`src/rtl/afifo_wr_ctrl.sv`:
```
// Write-side controller of an asynchronous FIFO: pointer, Gray export, read-pointer
// synchronizer, full/almost-full/level flags and sticky overflow.
module afifo_wr_ctrl #(
  parameter int DW          = 64,
  parameter int AW          = 15,
  parameter int PW          = AW + 1,
  parameter int SYNC_STAGES = 2
) (
  input  logic          wclk,
  input  logic          rst_n,
  input  logic          push,
  input  logic [DW-1:0] data_in,
  input  logic [PW-1:0] rd_gray_ptr,
  input  logic [PW-1:0] af_level,
  input  logic          clr_ovf,
  output logic          wen,
  output logic [DW-1:0] wr_data,
  output logic [AW-1:0] wr_addr,
  output logic [PW-1:0] wr_gray_ptr,
  output logic          full,
  output logic          alFull,
  output logic [PW-1:0] level,
  output logic          ovf
);

  logic [PW-1:0] wr_ptr;
  logic [PW-1:0] next_wr_ptr;
  logic [PW-1:0] next_level;
  logic [PW-1:0] rd_ptr_s;
  logic [PW-1:0] sync_q [SYNC_STAGES];
  logic          accept;

  function automatic logic [PW-1:0] gray2bin(input logic [PW-1:0] g);
    logic [PW-1:0] b;
    b[PW-1] = g[PW-1];
    for (int i = PW - 2; i >= 0; i--) begin
      b[i] = b[i+1] ^ g[i];
    end
    return b;
  endfunction

  // NOTE: flags are computed from next_wr_ptr, not wr_ptr, so a push accepted this
  // cycle is already counted when full is evaluated next cycle; no overrun window.
  always_comb begin
    accept      = push && !full;
    next_wr_ptr = wr_ptr + {{(PW-1){1'b0}}, accept};
    next_level  = next_wr_ptr - rd_ptr_s;
  end

  always_ff @(posedge wclk or negedge rst_n) begin
    if (!rst_n) begin
      for (int i = 0; i < SYNC_STAGES; i++) begin
        sync_q[i] <= '0;
      end
      rd_ptr_s <= '0;
    end else begin
      sync_q[0] <= rd_gray_ptr;
      for (int i = 1; i < SYNC_STAGES; i++) begin
        sync_q[i] <= sync_q[i-1];
      end
      rd_ptr_s <= gray2bin(sync_q[SYNC_STAGES-1]);
    end
  end

  // NOTE: non-blocking assignments throughout, so every flag samples the pre-edge state.
  always_ff @(posedge wclk or negedge rst_n) begin
    if (!rst_n) begin
      wr_ptr      <= '0;
      wen         <= 1'b0;
      wr_data     <= '0;
      wr_addr     <= '0;
      wr_gray_ptr <= '0;
      full        <= 1'b0;
      alFull      <= 1'b0;
      level       <= '0;
      ovf         <= 1'b0;
    end else begin
      wen <= accept;
      if (accept) begin
        wr_data <= data_in;
        wr_addr <= wr_ptr[AW-1:0];
      end
      wr_ptr      <= next_wr_ptr;
      wr_gray_ptr <= next_wr_ptr ^ (next_wr_ptr >> 1);
      full        <= (next_wr_ptr[PW-1] != rd_ptr_s[PW-1]) &&
                     (next_wr_ptr[PW-2:0] == rd_ptr_s[PW-2:0]);
      level       <= next_level;
      alFull      <= (next_level >= af_level);
      // A dropped push outranks a simultaneous clear.
      if (push && full) begin
        ovf <= 1'b1;
      end else if (clr_ovf) begin
        ovf <= 1'b0;
      end
    end
  end

endmodule

```
`config.mk`:
```
export PLATFORM = ihp-sg13g2
export DESIGN_NAME = afifo_wr_ctrl
export DESIGN_NICKNAME = d
export VERILOG_FILES = /design/src/rtl/afifo_wr_ctrl.sv
export SDC_FILE = /design/constraint.sdc
export NUM_CORES = 1
export LEC_CHECK = 0
export BUFFER_PORTS_ARGS = -buffer_cell sg13g2_buf_2
export CORE_MARGIN = 17
export CORE_UTILIZATION = 55
export CTS_BUF_LIST = sg13g2_buf_16
export CTS_CLUSTER_DIAMETER = 60
export DETAILED_ROUTE_END_ITERATION = 10
export PLACE_DENSITY = 0.8
export SLEW_MARGIN = 20
export SYNTH_ARGS = -nofsm -noshare
export SYNTH_HDL_FRONTEND = slang
export SYNTH_SLANG_ARGS = --single-unit
```
`constraint.sdc`:
```
create_clock -name wclk -period 6.7 [get_ports wclk]
set_input_delay 1.34 -clock wclk [delete_from_list [all_inputs] [get_ports wclk]]
set_output_delay 1.34 -clock wclk [all_outputs]
set_load 0.01 [all_outputs]
```
`ihp-sg13g2_excerpts/config.mk`:
```
# Excerpt of ihp-sg13g2/config.mk
# A value set with ?= is a default, which the design's own settings replace.
export DONT_USE_CELLS += \
sg13g2_lgcp_1 \
sg13g2_sighold \
sg13g2_slgcp_1 \
sg13g2_dfrbp_2
export CORE_MARGIN ?= 17.5
export PLACE_DENSITY ?= 0.65
export MIN_ROUTING_LAYER    ?= Metal2
export MAX_ROUTING_LAYER    ?= Metal5
```
`ihp-sg13g2_excerpts/tech.lef`:
```
# Excerpt of ihp-sg13g2/lef/sg13g2_tech.lef
LAYER Metal1
  TYPE ROUTING ;
  DIRECTION HORIZONTAL ;
  PITCH 0.42 ;
  WIDTH 0.16 ;
END Metal1
LAYER Metal2
  TYPE ROUTING ;
  DIRECTION VERTICAL ;
  PITCH 0.48 ;
  WIDTH 0.20 ;
END Metal2
LAYER Metal3
  TYPE ROUTING ;
  DIRECTION HORIZONTAL ;
  PITCH 0.42 ;
  WIDTH 0.20 ;
END Metal3
LAYER Metal4
  TYPE ROUTING ;
  DIRECTION VERTICAL ;
  PITCH 0.48 ;
  WIDTH 0.20 ;
END Metal4
LAYER Metal5
  TYPE ROUTING ;
  DIRECTION HORIZONTAL ;
  PITCH 0.42 ;
  WIDTH 0.20 ;
END Metal5
# Excerpt of ihp-sg13g2/lef/sg13g2_stdcell.lef
SITE CoreSite
  CLASS CORE ;
  SIZE 0.48 BY 3.78 ;
END CoreSite
```
`ihp-sg13g2_excerpts/setRC.tcl`:
```
# Excerpt of ihp-sg13g2/setRC.tcl
# Resistance in kohm and capacitance in pF, per um of wire. Final timing uses extracted values instead.
set_layer_rc -layer Metal2 -resistance 2.53519E-03 -capacitance 1.69121E-04
set_layer_rc -layer Metal3 -resistance 1.54329E-03 -capacitance 1.82832E-04
set_layer_rc -layer Metal4 -resistance 6.31424E-04 -capacitance 1.66454E-04
set_layer_rc -layer Metal5 -resistance 6.84051E-04 -capacitance 8.57431E-05
set_wire_rc -signal -resistance 2.07259E-03 -capacitance 1.73072E-04
set_wire_rc -clock -resistance 2.48603E-03 -capacitance 1.44812E-04
```
`ihp-sg13g2_excerpts/cells.lib`:
```
/* Excerpt of the cell library that the flow read, with its values unchanged. Cells: for some kinds
   of gate, the type with the most total area after synthesis (run 1). It also covers part of the
   worst setup path after synthesis (run 1). Delay tables are given for some arcs of that path, cut
   to the rows and columns near its slews and loads. Of an arc's conditions, only those that set its
   delay on the path are kept. Other cells, attributes and tables are omitted. */
/* ihp-sg13g2/lib/sg13g2_stdcell_typ_1p20V_25C.lib */
library (sg13g2_stdcell_typ_1p20V_25C) {
  delay_model : table_lookup;
  capacitive_load_unit (1,pf);
  leakage_power_unit : "1pW";
  time_unit : "1ns";
  voltage_unit : "1V";
  nom_temperature : 25;
  nom_voltage : 1.2;
  operating_conditions (sg13g2_stdcell_typ_1p20V_25C) {
    process : 1;
    temperature : 25;
    voltage : 1.2;
  }
  lu_table_template (TIMING_DELAY_7x7ds1) {
    variable_1 : input_net_transition;
    variable_2 : total_output_net_capacitance;
  }
  cell (sg13g2_a221oi_1) {
    area : 14.5152;
    pin (Y) {
      direction : "output";
      function : "!((A1*A2)+(B1*B2)+C1)";
      timing () {
        related_pin : "A2";
        timing_sense : negative_unate;
        timing_type : combinational;
        when : "(A1 * B1 * !B2 * !C1)";
        cell_rise (TIMING_DELAY_7x7ds1) {
          index_1 ("0.0186, 0.0966, 0.174");
          index_2 ("0.001, 0.0234");
          values ( \
            "0.118621, 0.318279", \
            "0.148888, 0.349803", \
            "0.16945, 0.373222" \
          );
        }
      }
    }
    pin (A1) {
      direction : "input";
      capacitance : 0.00296655;
      rise_capacitance : 0.00294125;
      fall_capacitance : 0.00299185;
    }
    pin (A2) {
      direction : "input";
      capacitance : 0.00300247;
      rise_capacitance : 0.00305076;
      fall_capacitance : 0.00295419;
    }
    pin (B1) {
      direction : "input";
      capacitance : 0.00292453;
      rise_capacitance : 0.00291621;
      fall_capacitance : 0.00293285;
    }
    pin (B2) {
      direction : "input";
      capacitance : 0.00302059;
      rise_capacitance : 0.00308525;
      fall_capacitance : 0.00295594;
    }
    pin (C1) {
      direction : "input";
      capacitance : 0.0028559;
      rise_capacitance : 0.00293337;
      fall_capacitance : 0.00277843;
    }
  }
  cell (sg13g2_buf_8) {
    area : 23.5872;
    pin (X) {
      direction : "output";
      function : "A";
      timing () {
        related_pin : "A";
        timing_sense : positive_unate;
        timing_type : combinational;
        cell_rise (TIMING_DELAY_7x7ds1) {
          index_1 ("0.0966, 0.174, 0.3294, 0.6408");
          index_2 ("0.001, 0.1872");
          values ( \
            "0.0936785, 0.167695", \
            "0.118276, 0.194256", \
            "0.153844, 0.234287", \
            "0.202884, 0.292883" \
          );
        }
      }
    }
    pin (A) {
      direction : "input";
      capacitance : 0.00856578;
      rise_capacitance : 0.00870885;
      fall_capacitance : 0.00842272;
    }
  }
  cell (sg13g2_dfrbpq_1) {
    area : 48.9888;
    cell_leakage_power : 510.516;
    pin (Q) {
      direction : "output";
      function : "IQ";
    }
    pin (CLK) {
      direction : "input";
      capacitance : 0.00276968;
      rise_capacitance : 0.00296935;
      fall_capacitance : 0.00253673;
    }
    pin (D) {
      direction : "input";
      capacitance : 0.00141962;
      rise_capacitance : 0.00140953;
      fall_capacitance : 0.00142972;
    }
    pin (RESET_B) {
      direction : "input";
      capacitance : 0.00508666;
      rise_capacitance : 0.00509659;
      fall_capacitance : 0.00507838;
    }
    ff (IQ,IQN) {
      clear : "RESET_B'";
      clocked_on : "CLK";
      next_state : "D";
    }
  }
  cell (sg13g2_inv_1) {
    area : 5.4432;
    pin (Y) {
      direction : "output";
      function : "!(A)";
      timing () {
        related_pin : "A";
        timing_sense : negative_unate;
        timing_type : combinational;
        cell_fall (TIMING_DELAY_7x7ds1) {
          index_1 ("0.0966, 0.174, 0.3294");
          index_2 ("0.001, 0.0234, 0.039");
          values ( \
            "0.0396842, 0.11785, 0.155482", \
            "0.0504068, 0.151895, 0.196172", \
            "0.0639681, 0.20284, 0.259958" \
          );
        }
      }
    }
    pin (A) {
      direction : "input";
      capacitance : 0.00286745;
      rise_capacitance : 0.0029192;
      fall_capacitance : 0.00281571;
    }
  }
  cell (sg13g2_mux2_1) {
    area : 18.144;
    cell_leakage_power : 246.339;
    pin (X) {
      direction : "output";
      function : "(!S*A0)+(S*A1)";
    }
    pin (A0) {
      direction : "input";
      capacitance : 0.00278055;
      rise_capacitance : 0.00282301;
      fall_capacitance : 0.00273808;
    }
    pin (A1) {
      direction : "input";
      capacitance : 0.00288461;
      rise_capacitance : 0.0029269;
      fall_capacitance : 0.00284232;
    }
    pin (S) {
      direction : "input";
      capacitance : 0.00505031;
      rise_capacitance : 0.00509659;
      fall_capacitance : 0.00500403;
    }
  }
  cell (sg13g2_nand2b_1) {
    area : 9.072;
    pin (Y) {
      direction : "output";
      function : "!(!A_N*B)";
      timing () {
        related_pin : "B";
        timing_sense : negative_unate;
        timing_type : combinational;
        cell_rise (TIMING_DELAY_7x7ds1) {
          index_1 ("0.0186, 0.0966");
          index_2 ("0.001, 0.0234, 0.039");
          values ( \
            "0.0261567, 0.0904872, 0.133911", \
            "0.0523392, 0.133828, 0.178331" \
          );
        }
      }
    }
    pin (A_N) {
      direction : "input";
      capacitance : 0.00224218;
      rise_capacitance : 0.0022721;
      fall_capacitance : 0.00221226;
    }
    pin (B) {
      direction : "input";
      capacitance : 0.00302537;
      rise_capacitance : 0.00314371;
      fall_capacitance : 0.00290704;
    }
  }
  cell (sg13g2_nor2_1) {
    area : 7.2576;
    pin (Y) {
      direction : "output";
      function : "!(A+B)";
      timing () {
        related_pin : "B";
        timing_sense : negative_unate;
        timing_type : combinational;
        cell_fall (TIMING_DELAY_7x7ds1) {
          index_1 ("0.0186, 0.0966");
          index_2 ("0.001, 0.0234");
          values ( \
            "0.0219387, 0.0737406", \
            "0.0431965, 0.119781" \
          );
        }
      }
    }
    pin (A) {
      direction : "input";
      capacitance : 0.00304068;
      rise_capacitance : 0.00301218;
      fall_capacitance : 0.00306918;
    }
    pin (B) {
      direction : "input";
      capacitance : 0.00291906;
      rise_capacitance : 0.00299277;
      fall_capacitance : 0.00284534;
    }
  }
  cell (sg13g2_o21ai_1) {
    area : 9.072;
    pin (Y) {
      direction : "output";
      function : "!((A1+A2)*B1)";
      timing () {
        related_pin : "A2";
        timing_sense : negative_unate;
        timing_type : combinational;
        cell_fall (TIMING_DELAY_7x7ds1) {
          index_1 ("0.0186, 0.0966, 0.174");
          index_2 ("0.001, 0.0234");
          values ( \
            "0.0393224, 0.133673", \
            "0.0625656, 0.168741", \
            "0.0752713, 0.197652" \
          );
        }
      }
    }
    pin (A1) {
      direction : "input";
      capacitance : 0.00337155;
      rise_capacitance : 0.00346418;
      fall_capacitance : 0.00327892;
    }
    pin (A2) {
      direction : "input";
      capacitance : 0.0033406;
      rise_capacitance : 0.00352754;
      fall_capacitance : 0.00315366;
    }
    pin (B1) {
      direction : "input";
      capacitance : 0.00320963;
      rise_capacitance : 0.00329962;
      fall_capacitance : 0.00311964;
    }
  }
  cell (sg13g2_xnor2_1) {
    area : 14.5152;
    cell_leakage_power : 194.767;
    pin (Y) {
      direction : "output";
      function : "!(A^B)";
      timing () {
        related_pin : "A";
        timing_sense : non_unate;
        timing_type : combinational;
        cell_rise (TIMING_DELAY_7x7ds1) {
          index_1 ("0.0186, 0.0966, 0.174");
          index_2 ("0.001, 0.0234");
          values ( \
            "0.0543961, 0.186415", \
            "0.0819378, 0.218583", \
            "0.0990472, 0.246367" \
          );
        }
      }
    }
    pin (A) {
      direction : "input";
      capacitance : 0.00562179;
      rise_capacitance : 0.00565498;
      fall_capacitance : 0.0055886;
    }
    pin (B) {
      direction : "input";
      capacitance : 0.00508831;
      rise_capacitance : 0.00510961;
      fall_capacitance : 0.00506701;
    }
  }
}
```
Cells and area after synthesis (run 1), for the excerpt's cell types
Instances and area: dfrbpq_1 (count 178, total area 8720.0 um^2); mux2_1 (count 77, total area 1397.1 um^2); xnor2_1 (count 47, total area 682.2 um^2); o21ai_1 (count 44, total area 399.2 um^2); a221oi_1 (count 19, total area 275.8 um^2); nor2_1 (count 34, total area 246.8 um^2); inv_1 (count 40, total area 217.7 um^2); nand2b_1 (count 7, total area 63.5 um^2); buf_8 (count 2, total area 47.2 um^2); other types (28) (count 266, total area 2706.2 um^2); total (count 714, total area 14755.6 um^2).

Worst setup path after synthesis (run 1), arc by arc
No wires, ideal clock.

Path type: input -> register. Arrival at the input port: 1.3400 ns.

Arc by arc: nand2b_2 (pins B to Y, transitions rise to fall, input slew 0.0000 ns, fanout 2, load 0.0082 pF, cell delay 0.0376 ns, output arrival 1.3776 ns); inv_2 (pins A to Y, transitions fall to rise, input slew 0.0409 ns, fanout 4, load 0.0118 pF, cell delay 0.0399 ns, output arrival 1.4175 ns); nor2_1 (pins B to Y, transitions rise to fall, input slew 0.0353 ns, fanout 4, load 0.0119 pF, cell delay 0.0542 ns, output arrival 1.4718 ns); a221oi_1 (pins A2 to Y, transitions fall to rise, input slew 0.0536 ns, fanout 3, load 0.0150 pF, cell delay 0.2574 ns, output arrival 1.7292 ns); buf_8 (pins A to X, transitions rise to rise, input slew 0.2538 ns, fanout 10, load 0.0333 pF, cell delay 0.1501 ns, output arrival 1.8793 ns); o21ai_1 (pins A2 to Y, transitions rise to fall, input slew 0.0404 ns, fanout 4, load 0.0119 pF, cell delay 0.0934 ns, output arrival 1.9726 ns); a221oi_1 (pins A2 to Y, transitions fall to rise, input slew 0.0905 ns, fanout 1, load 0.0033 pF, cell delay 0.1671 ns, output arrival 2.1398 ns); o21ai_1 (pins B1 to Y, transitions rise to fall, input slew 0.1124 ns, fanout 2, load 0.0059 pF, cell delay 0.0794 ns, output arrival 2.2192 ns); a22oi_1 (pins B1 to Y, transitions fall to rise, input slew 0.0651 ns, fanout 1, load 0.0039 pF, cell delay 0.0925 ns, output arrival 2.3118 ns); buf_4 (pins A to X, transitions rise to rise, input slew 0.0786 ns, fanout 5, load 0.0184 pF, cell delay 0.1173 ns, output arrival 2.4290 ns); nand2_2 (pins B to Y, transitions rise to fall, input slew 0.0379 ns, fanout 8, load 0.0282 pF, cell delay 0.1005 ns, output arrival 2.5296 ns); a221oi_1 (pins B2 to Y, transitions fall to rise, input slew 0.0958 ns, fanout 4, load 0.0124 pF, cell delay 0.2384 ns, output arrival 2.7679 ns); a22oi_1 (pins A2 to Y, transitions rise to fall, input slew 0.2242 ns, fanout 3, load 0.0119 pF, cell delay 0.1680 ns, output arrival 2.9359 ns); nor3_1 (pins B to Y, transitions fall to rise, input slew 0.1160 ns, fanout 1, load 0.0057 pF, cell delay 0.1434 ns, output arrival 3.0794 ns); nor4_2 (pins A to Y, transitions rise to fall, input slew 0.1183 ns, fanout 3, load 0.0113 pF, cell delay 0.0842 ns, output arrival 3.1635 ns); xnor2_1 (pins A to Y, transitions fall to rise, input slew 0.0563 ns, fanout 3, load 0.0091 pF, cell delay 0.1163 ns, output arrival 3.2798 ns); inv_1 (pins A to Y, transitions rise to fall, input slew 0.1162 ns, fanout 2, load 0.0043 pF, cell delay 0.0549 ns, output arrival 3.3348 ns); nand2b_1 (pins B to Y, transitions fall to rise, input slew 0.0377 ns, fanout 1, load 0.0029 pF, cell delay 0.0384 ns, output arrival 3.3731 ns); nand4_1 (pins A to Y, transitions rise to fall, input slew 0.0302 ns, fanout 2, load 0.0059 pF, cell delay 0.1001 ns, output arrival 3.4732 ns); a221oi_1 (pins B2 to Y, transitions fall to rise, input slew 0.1061 ns, fanout 1, load 0.0032 pF, cell delay 0.1585 ns, output arrival 3.6317 ns); a22oi_1 (pins B1 to Y, transitions rise to fall, input slew 0.1136 ns, fanout 1, load 0.0014 pF, cell delay 0.0706 ns, output arrival 3.7023 ns).

Arrival time: 3.7023 ns. Required time: 6.5725 ns. Path slack: 2.8702 ns.

==> summary.md, run 1 <==
| Metric | Value |
|---|---|
| Mapped cell area | `~0.015 mm2` |
| Synth area leader | `dfrbpq_1` |
| Clock latency at the later pin of the worst-skew pair | `between 0.2 and 0.3 ns` |
| Main synth FF type | `dfrbpq_1` |
| Max-cap violations | `0` |
| Fmax | `~0.22 GHz` |
| Routed vias/inst | `about 6` |
| Die W | `198 um` |
| Peak supply drop | `roughly 2.5 mV` |
| Max-fanout violation count | `1` |
| GRT Total Usage | `about a tenth` |
| Nets | `around 1100` |
| Area occupied by multi-input gates | `~0.0053 mm2` |
| # DRC | `0` |
| Iter 0 DRT Violations | `roughly 260` |
| Total grt overflow | `0` |
| IO buf count | `approximately 210` |
| Syn. warnings | `1` |
| Post-cts sizing count | `0` |
| Final core occ | `73.2%` |
| Most frequent cells in the layout | `buf_2 (214), dfrbpq_1 (178), mux2_1 (77)` |
| Bufs on Longest Clock Path | `3` |
| Drt wl/cell | `~28 um` |
| Synth Instances | `714` |
| Critical-path cell list | `buf_2, nand2b_2, inv_2, nor2_1, a221oi_1, buf_1, o21ai_1, a21oi_1, o21ai_1, a22oi_1, nand3_1, a221oi_1, a22oi_1, nor4_2, xor2_1, a21oi_1, o21ai_1, nand4_1, a221oi_1, a22oi_1` |
| Setup Fix Bufs, Post-CTS | `0` |
| Synth area leaders | `dfrbpq_1 (59%), mux2_1 (9.5%), xnor2_1 (4.6%)` |
| Pin count of the biggest net entering global routing | `17` |
| Routed WL | `between 20000 and 30000 um` |
| Maximum fanout along the worst path | `8` |
| Placeable Area | `0.0259 mm2` |
| Outcome | `finished with violations` |
| Hold Fails Final Rpt | `0` |
| Sequential cell area | `0.00872 mm2` |
| Io pins | `~220` |
| Slowest cell delay on critical path | `0.43 ns` |
| Fillers | `around 1100` |
| Via count | `5940` |
| RSZ-0062 raised after global routing | `false` |
| Die area | `roughly 0.039 mm2` |
| Pwr/cell area | `around 220 mW/mm2` |
| Initial antenna violation count | `0` |
| Antenna cell count | `0` |
| Syn_nets | `between 800 and 900` |
| Worst Max-Slew Pin Slew | `0.448 ns` |
| CP top delay family | `compound AO/OA/AOI/OAI gates` |
| Total power | `4110 uW` |
| Max_slew headroom | `a little over 80%` |
| Avg Inst Size Synth | `slightly above 20 um2` |
| 1st-pass router iterations | `4` |
| Ratio of final minimum period to clock period | `~68%` |
| Worst Setup Start Kind | `input port` |
| H-tree depth | `5` |
| Slowest-stage cell, CP | `a221oi_1` |
| Die Y-Extent | `around 200 um` |
| P&R area growth vs syn | `28.6%` |
| Hold Path Class | `flop to flop` |
| Root buf cell | `buf_16` |
| # setup viols final | `0` |
| Minimum clock period | `about 4.6 ns` |
| Vias in the first global route | `a little over 6000` |
| Leading cell type in the layout, fill and taps excluded | `buf_2` |
| Clk sinks | `178` |
| First-pass GRT wire length | `about 43000 um` |
| Starting density of the core | `between 50% and 60%` |
| Worst slack, placed | `roughly 2.0 ns` |
| Final WS setup | `approximately 2.1 ns` |
| Arrival @ worst endpoint | `between 4 and 5 ns` |
| Worst Clk Skew | `0.00499 ns` |
| Violated checks | `max-fanout violations` |
| CTS clk-pin slew, worst paths | `about 0.020 ns` |
| DP HPWL | `~21000 um` |
| Min Hold Slack | `around 0.19 ns` |
| TNS Setup | `0 ns` |
| CTS Buf Count | `just under 50` |
| Row cnt | `42` |
| Setup Crit Path Kind | `input port to flop` |
| Tap cells | `0` |
| GPL Wtd Cong | `just under 0.6` |
| Yosys reg bits | `between 150 and 200` |
| Yosys cell types | `37` |
| Element type at the critical path end | `flop` |
| Worst endpoint required time | `roughly 7 ns` |
| Sequential fraction of the synthesis area | `about 59%` |
| Leakage power | `around 0.6 uW` |
| Yosys top cell area share | `between 50% and 60%` |
| Detail Route Antenna Nets | `0` |
| Hold_buf cts | `0` |
| Final Slew Violations | `0` |
| Ratio of cells with drive above 1 in the final layout | `27.5%` |
| Number of buffers and inverters on the critical path | `3` |
| CTS tree | `built` |
path summary, 6_finish.rpt:
path	startpoint	end	slack [ns]	cells past startpoint
max reg2reg	wr_ptr[0]	alFull	2.83	19
min	sync_q[26]	sync_q[10]	0.19	0
min in group asynchronous	rst_n	wr_data[29]	1.27	1
max in group asynchronous	rst_n	wr_gray_ptr[6]	4.06	7
max	push	alFull	2.14	20
min reg2reg	sync_q[26]	sync_q[10]	0.19	0
registers in the layout, summed over array words and instances (netlist names):
register and cells:
alFull 1, wr_gray_ptr 16, wen 1, full 1
rd_ptr_s 16, sync_q 32, level 16, wr_ptr 15
wr_data 64, ovf 1, wr_addr 15
per-layer routing:
| layer | global-route usage, % | wire length [um] | up-vias |
|---|---|---|---|
| Metal3 | 14.3 | 11700 | 115 |
| Metal2 | 24.6 | 15300 | 2648 |
| Metal5 | 0 | 2 | - |
| Metal4 | 0.158 | 730 | 2 |
| Metal1 | - | - | 3175 |
power by group:
part,switching (uW),internal [uW]
sequential,74.3,1680
combinational,516,386
clock,387,1060
total,977,3130
stage by stage:
| step | cells | instance area [um2] |
|---|---|---|
| 2_1_floorplan | 714 | 14800 |
| 3_3_place_gp | 939 | 16700 |
| 3_5_place_dp | 939 | 16700 |
| 4_1_cts | 1002 | 19000 |
| 5_1_grt | 1002 | 19000 |
| 6_report | 1002 | 19000 |
area by class of cell:
class | instances | area share (%)
repair buffers | 273 | 12.5
multi-input cells | 446 | 28.2
inverters | 42 | 1.22
flip-flops and latches | 178 | 46.0
clock buffers | 49 | 11.7
clock inverters | 14 | 0.402
logic make-up after synthesis:
kind of cell	synth area share (%)
buffers and inverters	4.66
AOI/OAI and AO/OA	8.50
and+or+nand+nor	11.0
muxes	9.47
DFF	59.1
xor gates and xnor gates	7.28
Yosys cell counts (3+ instances only):
master      n
dfrbpq_1  178
mux2_1     77
xnor2_1    47
o21ai_1    44
inv_1      40
nand2_1    38
buf_1      34
nor2_1     34
a21oi_1    28
xor2_1     27
a22oi_1    23
a221oi_1   19
nand3_1    15
and2_1     11
nor2b_1    11
nor3_1      9
buf_2       8
nor4_1      8
or2_1       8
nand2b_1    7
nand4_1     7
a21o_1      6
and3_1      6
nand3b_1    5
nor3_2      4
buf_4       3
or4_1       3
Power figures use the tool's default switching activity.
==> run 2: changes to the inputs <==
- CORE_UTILIZATION: 55 -> 54
- PLACE_DENSITY: 0.8 -> 0.79
- clock period: 6.7 -> 4.53 ns (I/O delays scaled with it)
==> run 2 against run 1 <==
  * The run still ends with max-fanout violations unresolved
  * Clock power grew 48%
  * Setup slack lost 1.7 ns
  * Die area grew 1.5%
  * Via count grew 1.7%
  * Utilization shrank 2.3 points
  * Power grew 48%
  * Combinational power grew 47%
  * Worst hold slack lost 0.0012 ns
  * Register-to-register slack lost 2.1 ns
  * First-iteration DRC count is the same
==> summary.md, run 2 (synthesis results as in run 1) <==
| Metric | Value |
|---|---|
| Pwr/cell area | `321 mW/mm2 (+48%)` |
| Most used routing layer | `Metal2` |
| Ratio of final minimum period to clock period | `about nine tenths` |
| Violated checks | `max-fanout violations` |
| GRT Total Usage | `9.24% (-0.22 points)` |
| Pin count of the biggest net entering global routing | `17 (unchanged)` |
| GPL Wtd Cong | `0.596 (+1.9%)` |
| H-tree depth | `5 (unchanged)` |
| Max-cap violations | `0 (unchanged)` |
| Antenna cell count | `0 (unchanged)` |
| Post-cts sizing count | `0 (unchanged)` |
| Routed WL | `27400 um (-1.4%)` |
| Hold Fails Final Rpt | `0 (unchanged)` |
| Hold_buf cts | `0 (unchanged)` |
| Detail Route Antenna Nets | `0 (unchanged)` |
| Max reg flops | `64 (unchanged)` |
| CTS clk-pin slew, worst paths | `0.02 ns (about the same)` |
| Reg2reg end | `alFull` |
| DP HPWL | `21500 um (+1.5%)` |
| Final Slew Violations | `0 (unchanged)` |
| IO buf count | `214 (unchanged)` |
| Worst endpoint required time | `4.68 ns (-2.18 ns)` |
| Fmax | `~0.24 GHz` |
| Max-fanout violation count | `1 (unchanged)` |
| Io pins | `215 (unchanged)` |
| Leakage power | `0.656 uW (+9.3%)` |
| Clk sinks | `178 (unchanged)` |
| Starting density of the core | `55.1% (-1.8 points)` |
| Max_slew headroom | `79.5% (-2.6 points)` |
| Drt wl/cell | `27.3 um (-1.4%)` |
| Reg2reg start | `wr_ptr[0]` |
| Element type at the critical path end | `flop` |
| Iter 0 DRT Violations | `262 (unchanged)` |
| Ratio of cells with drive above 1 in the final layout | `27.5% (unchanged)` |
| TNS Setup | `0 ns (unchanged)` |
| Setup Crit Path Kind | `input port to flop` |
| P&R area growth vs syn | `28.6% (unchanged)` |
| Worst Clk Skew | `0.00505 ns (+0.0000587 ns)` |
| Hold Path Class | `flop to flop` |
| Arrival @ worst endpoint | `4.25 ns (-0.47 ns)` |
| Cell Count, Final, Fillers Out | `1002 (unchanged)` |
| Maximum fanout along the worst path | `8 (unchanged)` |
| Routed vias/inst | `6.03 (+1.7%)` |
| Placeable Area | `0.0268 mm2 (+3.3%)` |
| Clock latency at the later pin of the worst-skew pair | `0.28 ns (about the same)` |
| Die W | `199 um (+0.76%)` |
| Bufs on Longest Clock Path | `3 (unchanged)` |
| CP Launch Point | `push` |
| Metal4 Resource Use GR | `0.0223% (-0.14 points)` |
| Placed cell count | `939 (unchanged)` |
| Nets | `1090 (unchanged)` |
| Worst reg2reg path depth | `18 (-1)` |
| CP endpoint | `alFull` |
| Die area | `0.0397 mm2 (+1.5%)` |
| # DRC | `0 (unchanged)` |
| R2R Setup Slk | `0.75 ns (-2.08 ns)` |
| Worst Setup Start Kind | `input port` |
| Top flop regs | `wr_data: 64 flops, sync_q: 32 flops` |
| Root buf cell | `buf_16` |
| Via count | `6041 (+1.7%)` |
| CTS tree | `built` |
| Peak supply drop | `7.23 mV (+190%)` |
| Metal3 usage | `14.6% (+0.30 points)` |
| Setup Fix Bufs, Post-CTS | `0 (unchanged)` |
| Outcome | `finished with violations` |
| Fillers | `1153 (+6.3%)` |
| Most frequent cells in the layout | `buf_2 (214), dfrbpq_1 (178), mux2_1 (77)` |
| CTS Buf Count | `49 (unchanged)` |
| Metal2 Use GR | `23.3% (-1.3 points)` |
| Vias in the first global route | `6342 (+2.0%)` |
| Worst Max-Slew Pin Slew | `0.514 ns (+0.0658 ns)` |
| Leading cell type in the layout, fill and taps excluded | `buf_2` |
| Total grt overflow | `0 (unchanged)` |
| First-pass GRT wire length | `42700 um (+0.29%)` |
| Die Y-Extent | `199 um (+0.76%)` |
| Tap cells | `0 (unchanged)` |
| 1st-pass router iterations | `4 (unchanged)` |
| RSZ-0062 raised after global routing | `false` |
| Top reg by flops | `wr_data` |
| Row cnt | `43 (+2.4%)` |
| # setup viols final | `0 (unchanged)` |
| Minimum clock period | `4.10 ns` |
| Initial antenna violation count | `0 (unchanged)` |
run 2: metrics by stage:
stage               hold slack, ns  setup slack [ns]  total power [uW]  instance area, um2  util, %
floorplan                    0.184              1.13              3580               14800        -
global placement             0.184             0.432              3900               16700     62.3
detailed placement           0.184             0.234              3930               16700     62.3
CTS                          0.189             0.514              6100               19000     70.9
global route                 0.194             0.148              6340               19000     70.9
finish                       0.189             0.433              6080               19000     70.9
run 2: cell type report:
cell class	count	area [um2]	share of cell area, %
Multi-Input combinational cell	446	5350	28.2
Clock inverter	14	76.2	0.402
Clock buffer	49	2220	11.7
Timing Repair Buffer	273	2370	12.5
Sequential cell	178	8720	46.0
Inverter	42	232	1.22
run 2: where the power goes:
group          total [uW]  switching, uW  internal, uW
sequential           2600            116          2490
clock                2140            570          1570
combinational        1330            765           569
total                6080           1450          4630
run 2: worst min path at each step:
stage,start,slack [ns],cells after the start,end
final,sync_q[23],0.19,0,sync_q[7]
after global routing,sync_q[28],0.19,0,sync_q[12]
after CTS,sync_q[23],0.19,0,sync_q[7]
after detailed placement,sync_q[30],0.18,0,sync_q[14]
after global placement,sync_q[24],0.18,0,sync_q[8]
after floorplan,sync_q[16],0.18,0,sync_q[0]
run 2: routing by layer:
| layer | routed length (um) | share of wire, % | vias up |
|---|---|---|---|
| Metal4 | 643 | 2.4 | 0 |
| Metal3 | 12000 | 44 | 143 |
| Metal5 | 0 | 0 | - |
| Metal2 | 14700 | 54 | 2725 |
| Metal1 | - | - | 3173 |
run 2: critical path, cell delays in order:
cell      delay [ns]
buf_2           0.08
nand2b_2        0.07
inv_2           0.08
nor2_1          0.09
a221oi_1        0.46
o21ai_1         0.24
a22oi_1         0.15
o21ai_1         0.17
a22oi_1         0.27
nand3_1         0.13
a221oi_1        0.41
a22oi_1         0.25
nor4_2          0.19
xor2_1          0.17
a21oi_1         0.06
o21ai_1         0.06
nand4_1         0.16
a221oi_1        0.18
a22oi_1         0.09
==> run 3: changes to the inputs <==
- CORE_MARGIN: 17 -> not set
==> run 3 against run 2 <==
  * The flow still finishes with violations (max-fanout violations)
  * Sequential cell count did not move
  * Sequential power barely moved
  * Via count down 0.70%
  * Setup slack got worse by 0.067 ns
  * Power about the same
  * Sequential share of layout area unchanged
  * Final area did not move
  * Routed wire length grew 0.34%
  * Clock power is essentially flat
  * Cell count did not move
  * Worst hold slack better by 0.0012 ns
==> summary.md, run 3 (synthesis results as in run 1) <==
| Metric | Value |
|---|---|
| Maximum fanout along the worst path | `8 (unchanged)` |
| Wl on Metal2 | `14600 um (-0.78%)` |
| Element type at the critical path end | `flop` |
| Initial antenna violation count | `0 (unchanged)` |
| Leakage power | `0.652 uW (-0.54%)` |
| Min Hold Slack | `0.190 ns (+0.00123 ns)` |
| Total grt overflow | `0 (unchanged)` |
| CTS Buf Count | `49 (unchanged)` |
| GRT Total Usage | `9.18% (-0.062 points)` |
| Peak supply drop | `4.52 mV (-37%)` |
| Max-fanout violation count | `1 (unchanged)` |
| Worst Setup Start Kind | `input port` |
| Slowest cell delay on critical path | `0.40 ns (-0.06 ns)` |
| 1st-pass router iterations | `4 (unchanged)` |
| First-pass GRT wire length | `42200 um (-1.2%)` |
| Die Y-Extent | `200 um (+0.50%)` |
| Worst reg2reg path depth | `19 (+1)` |
| Fillers | `1154 (+0.087%)` |
| Hold_buf cts | `0 (unchanged)` |
| P&R area growth vs syn | `28.6% (unchanged)` |
| Die area | `0.0401 mm2 (+1.0%)` |
| RSZ-0062 raised after global routing | `false` |
| Iter 0 DRT Violations | `356 (+36%)` |
| Arrival @ worst endpoint | `4.32 ns (+0.07 ns)` |
| Detail Route Antenna Nets | `0 (unchanged)` |
| TNS Setup | `0 ns (unchanged)` |
| Setup Fix Bufs, Post-CTS | `0 (unchanged)` |
| Worst slack, placed | `0.136 ns (-0.0984 ns)` |
| Hold Path Class | `flop to flop` |
| Die W | `200 um (+0.50%)` |
| Reg2reg start | `full` |
| Number of buffers and inverters on the critical path | `3 (+1)` |
| GPL Wtd Cong | `0.591 (-0.79%)` |
| Critical-path cell list | `buf_2, nand2b_2, inv_2, buf_1, nor2_1, a221oi_1, nor4_1, nor3_2, o21ai_1, a22oi_1, nand3_1, a221oi_1, a22oi_1, nor4_2, xor2_1, a21oi_1, o21ai_1, nand4_1, a221oi_1, a22oi_1` |
| DP HPWL | `21600 um (+0.11%)` |
| Leading cell type in the layout, fill and taps excluded | `buf_2` |
| Top reg by flops | `wr_data` |
| Pin count of the biggest net entering global routing | `17 (unchanged)` |
| Final WS setup | `0.366 ns (-0.0665 ns)` |
| Total power | `6080 uW (about the same)` |
| Most frequent cells in the layout | `buf_2 (214), dfrbpq_1 (178), mux2_1 (77)` |
| Post-cts sizing count | `0 (unchanged)` |
| CP top delay family | `compound AO/OA/AOI/OAI gates` |
| Worst Max-Slew Pin Slew | `0.418 ns (-0.0952 ns)` |
| Setup Crit Path Kind | `input port to flop` |
| IO buf count | `214 (unchanged)` |
| Routed WL | `27400 um (+0.34%)` |
| DR WL Metal3 | `12100 um (+0.45%)` |
| Nets | `1090 (unchanged)` |
| Ratio of cells with drive above 1 in the final layout | `27.5% (unchanged)` |
| Via count | `5999 (-0.70%)` |
| Starting density of the core | `55.1% (unchanged)` |
| Antenna cell count | `0 (unchanged)` |
| # setup viols final | `0 (unchanged)` |
| Hold path start | `sync_q[28]` |
| Slowest-stage cell, CP | `a221oi_1` |
| Io pins | `215 (unchanged)` |
| Fmax | `0.240 GHz (-1.6%)` |
| Outcome | `finished with violations` |
| Clk sinks | `178 (unchanged)` |
| Placeable Area | `0.0268 mm2 (unchanged)` |
| Max-cap violations | `0 (unchanged)` |
| Hold Path End | `sync_q[12]` |
| Root buf cell | `buf_16` |
| Worst endpoint required time | `4.69 ns (about the same)` |
| CTS tree | `built` |
| Wire length on Metal4 | `796 um (+24%)` |
| Tap cells | `0 (unchanged)` |
| H-tree depth | `5 (unchanged)` |
| Row cnt | `43 (unchanged)` |
| Max reg flops | `64 (unchanged)` |
| Ratio of final minimum period to clock period | `91.9% (+1.5 points)` |
| Max_slew headroom | `83.3% (+3.8 points)` |
| Clock latency at the later pin of the worst-skew pair | `0.29 ns (about the same)` |
| # DRC | `0 (unchanged)` |
| Final Slew Violations | `0 (unchanged)` |
| R2R Setup Slk | `0.75 ns (about the same)` |
| Cells on Worst Hold Path | `0 (unchanged)` |
| Routed vias/inst | `5.99 (-0.70%)` |
| Top flop regs | `wr_data: 64 flops, sync_q: 32 flops` |
| Reg2reg end | `alFull` |
| Pwr/cell area | `321 mW/mm2 (about the same)` |
| Vias in the first global route | `6253 (-1.4%)` |
| CTS clk-pin slew, worst paths | `0.02 ns (about the same)` |
| Worst Clk Skew | `0.00644 ns (+0.00138 ns)` |
| Violated checks | `max-fanout violations` |
| Hold Fails Final Rpt | `0 (unchanged)` |
| Drt wl/cell | `27.4 um (+0.34%)` |
| Minimum clock period | `4.16 ns (+0.0665 ns)` |
| Bufs on Longest Clock Path | `3 (unchanged)` |
==> run 3: cell counts in the layout (fill, tap and decap cells not counted) <==
No cell type changed its count.
==> run 3: layout make-up <==
type	instances	area (um2)	share of cell area [%]
clock buffer	49	2220	11.7
clock inverter	14	76.2	0.402
inverter	42	232	1.22
multi-input combinational	446	5350	28.2
sequential	178	8720	46.0
timing repair buffer	273	2370	12.5
==> run 3: metal layers <==
metal | up-vias | GRT usage (%) | part of all wire [%]
Metal1 | 3163 | - | -
Metal2 | 2694 | 23.1 | 53
Metal3 | 142 | 14.4 | 44
Metal4 | 0 | 0.110 | 2.9
Metal5 | - | 0 | 0
==> run 3: where the power goes <==
group / internal, uW / switching (uW)
Combinational: 570 / 762
Sequential: 2490 / 117
Clock: 1570 / 574
==> run 3: metrics by stage <==
step           instances  utilization (%)  area, um2
2_1_floorplan        714                -      14800
3_3_place_gp         939             62.3      16700
3_5_place_dp         939             62.3      16700
4_1_cts             1002             70.9      19000
5_1_grt             1002             70.9      19000
6_report            1002             70.9      19000
==> run 3: worst max-delay path by stage <==
stage,start,to,cells after the start
finish,push,alFull,20
global route,push,alFull,21
CTS,push,alFull,20
detailed placement,push,alFull,20
global placement,push,alFull,20
floorplan,push,alFull,21
==> run 3: worst register-to-register path, stage delays in order (launching register included) <==
cell and delay [ns]:
dfrbpq_1 0.23, nand2b_2 0.20, inv_2 0.09, buf_1 0.18
nor2_1 0.12, a221oi_1 0.36, nor4_1 0.14, nor3_2 0.17
o21ai_1 0.20, a22oi_1 0.26, nand3_1 0.13, a221oi_1 0.40
a22oi_1 0.26, nor4_2 0.20, xor2_1 0.18, a21oi_1 0.06
o21ai_1 0.05, nand4_1 0.17, a221oi_1 0.18, a22oi_1 0.08
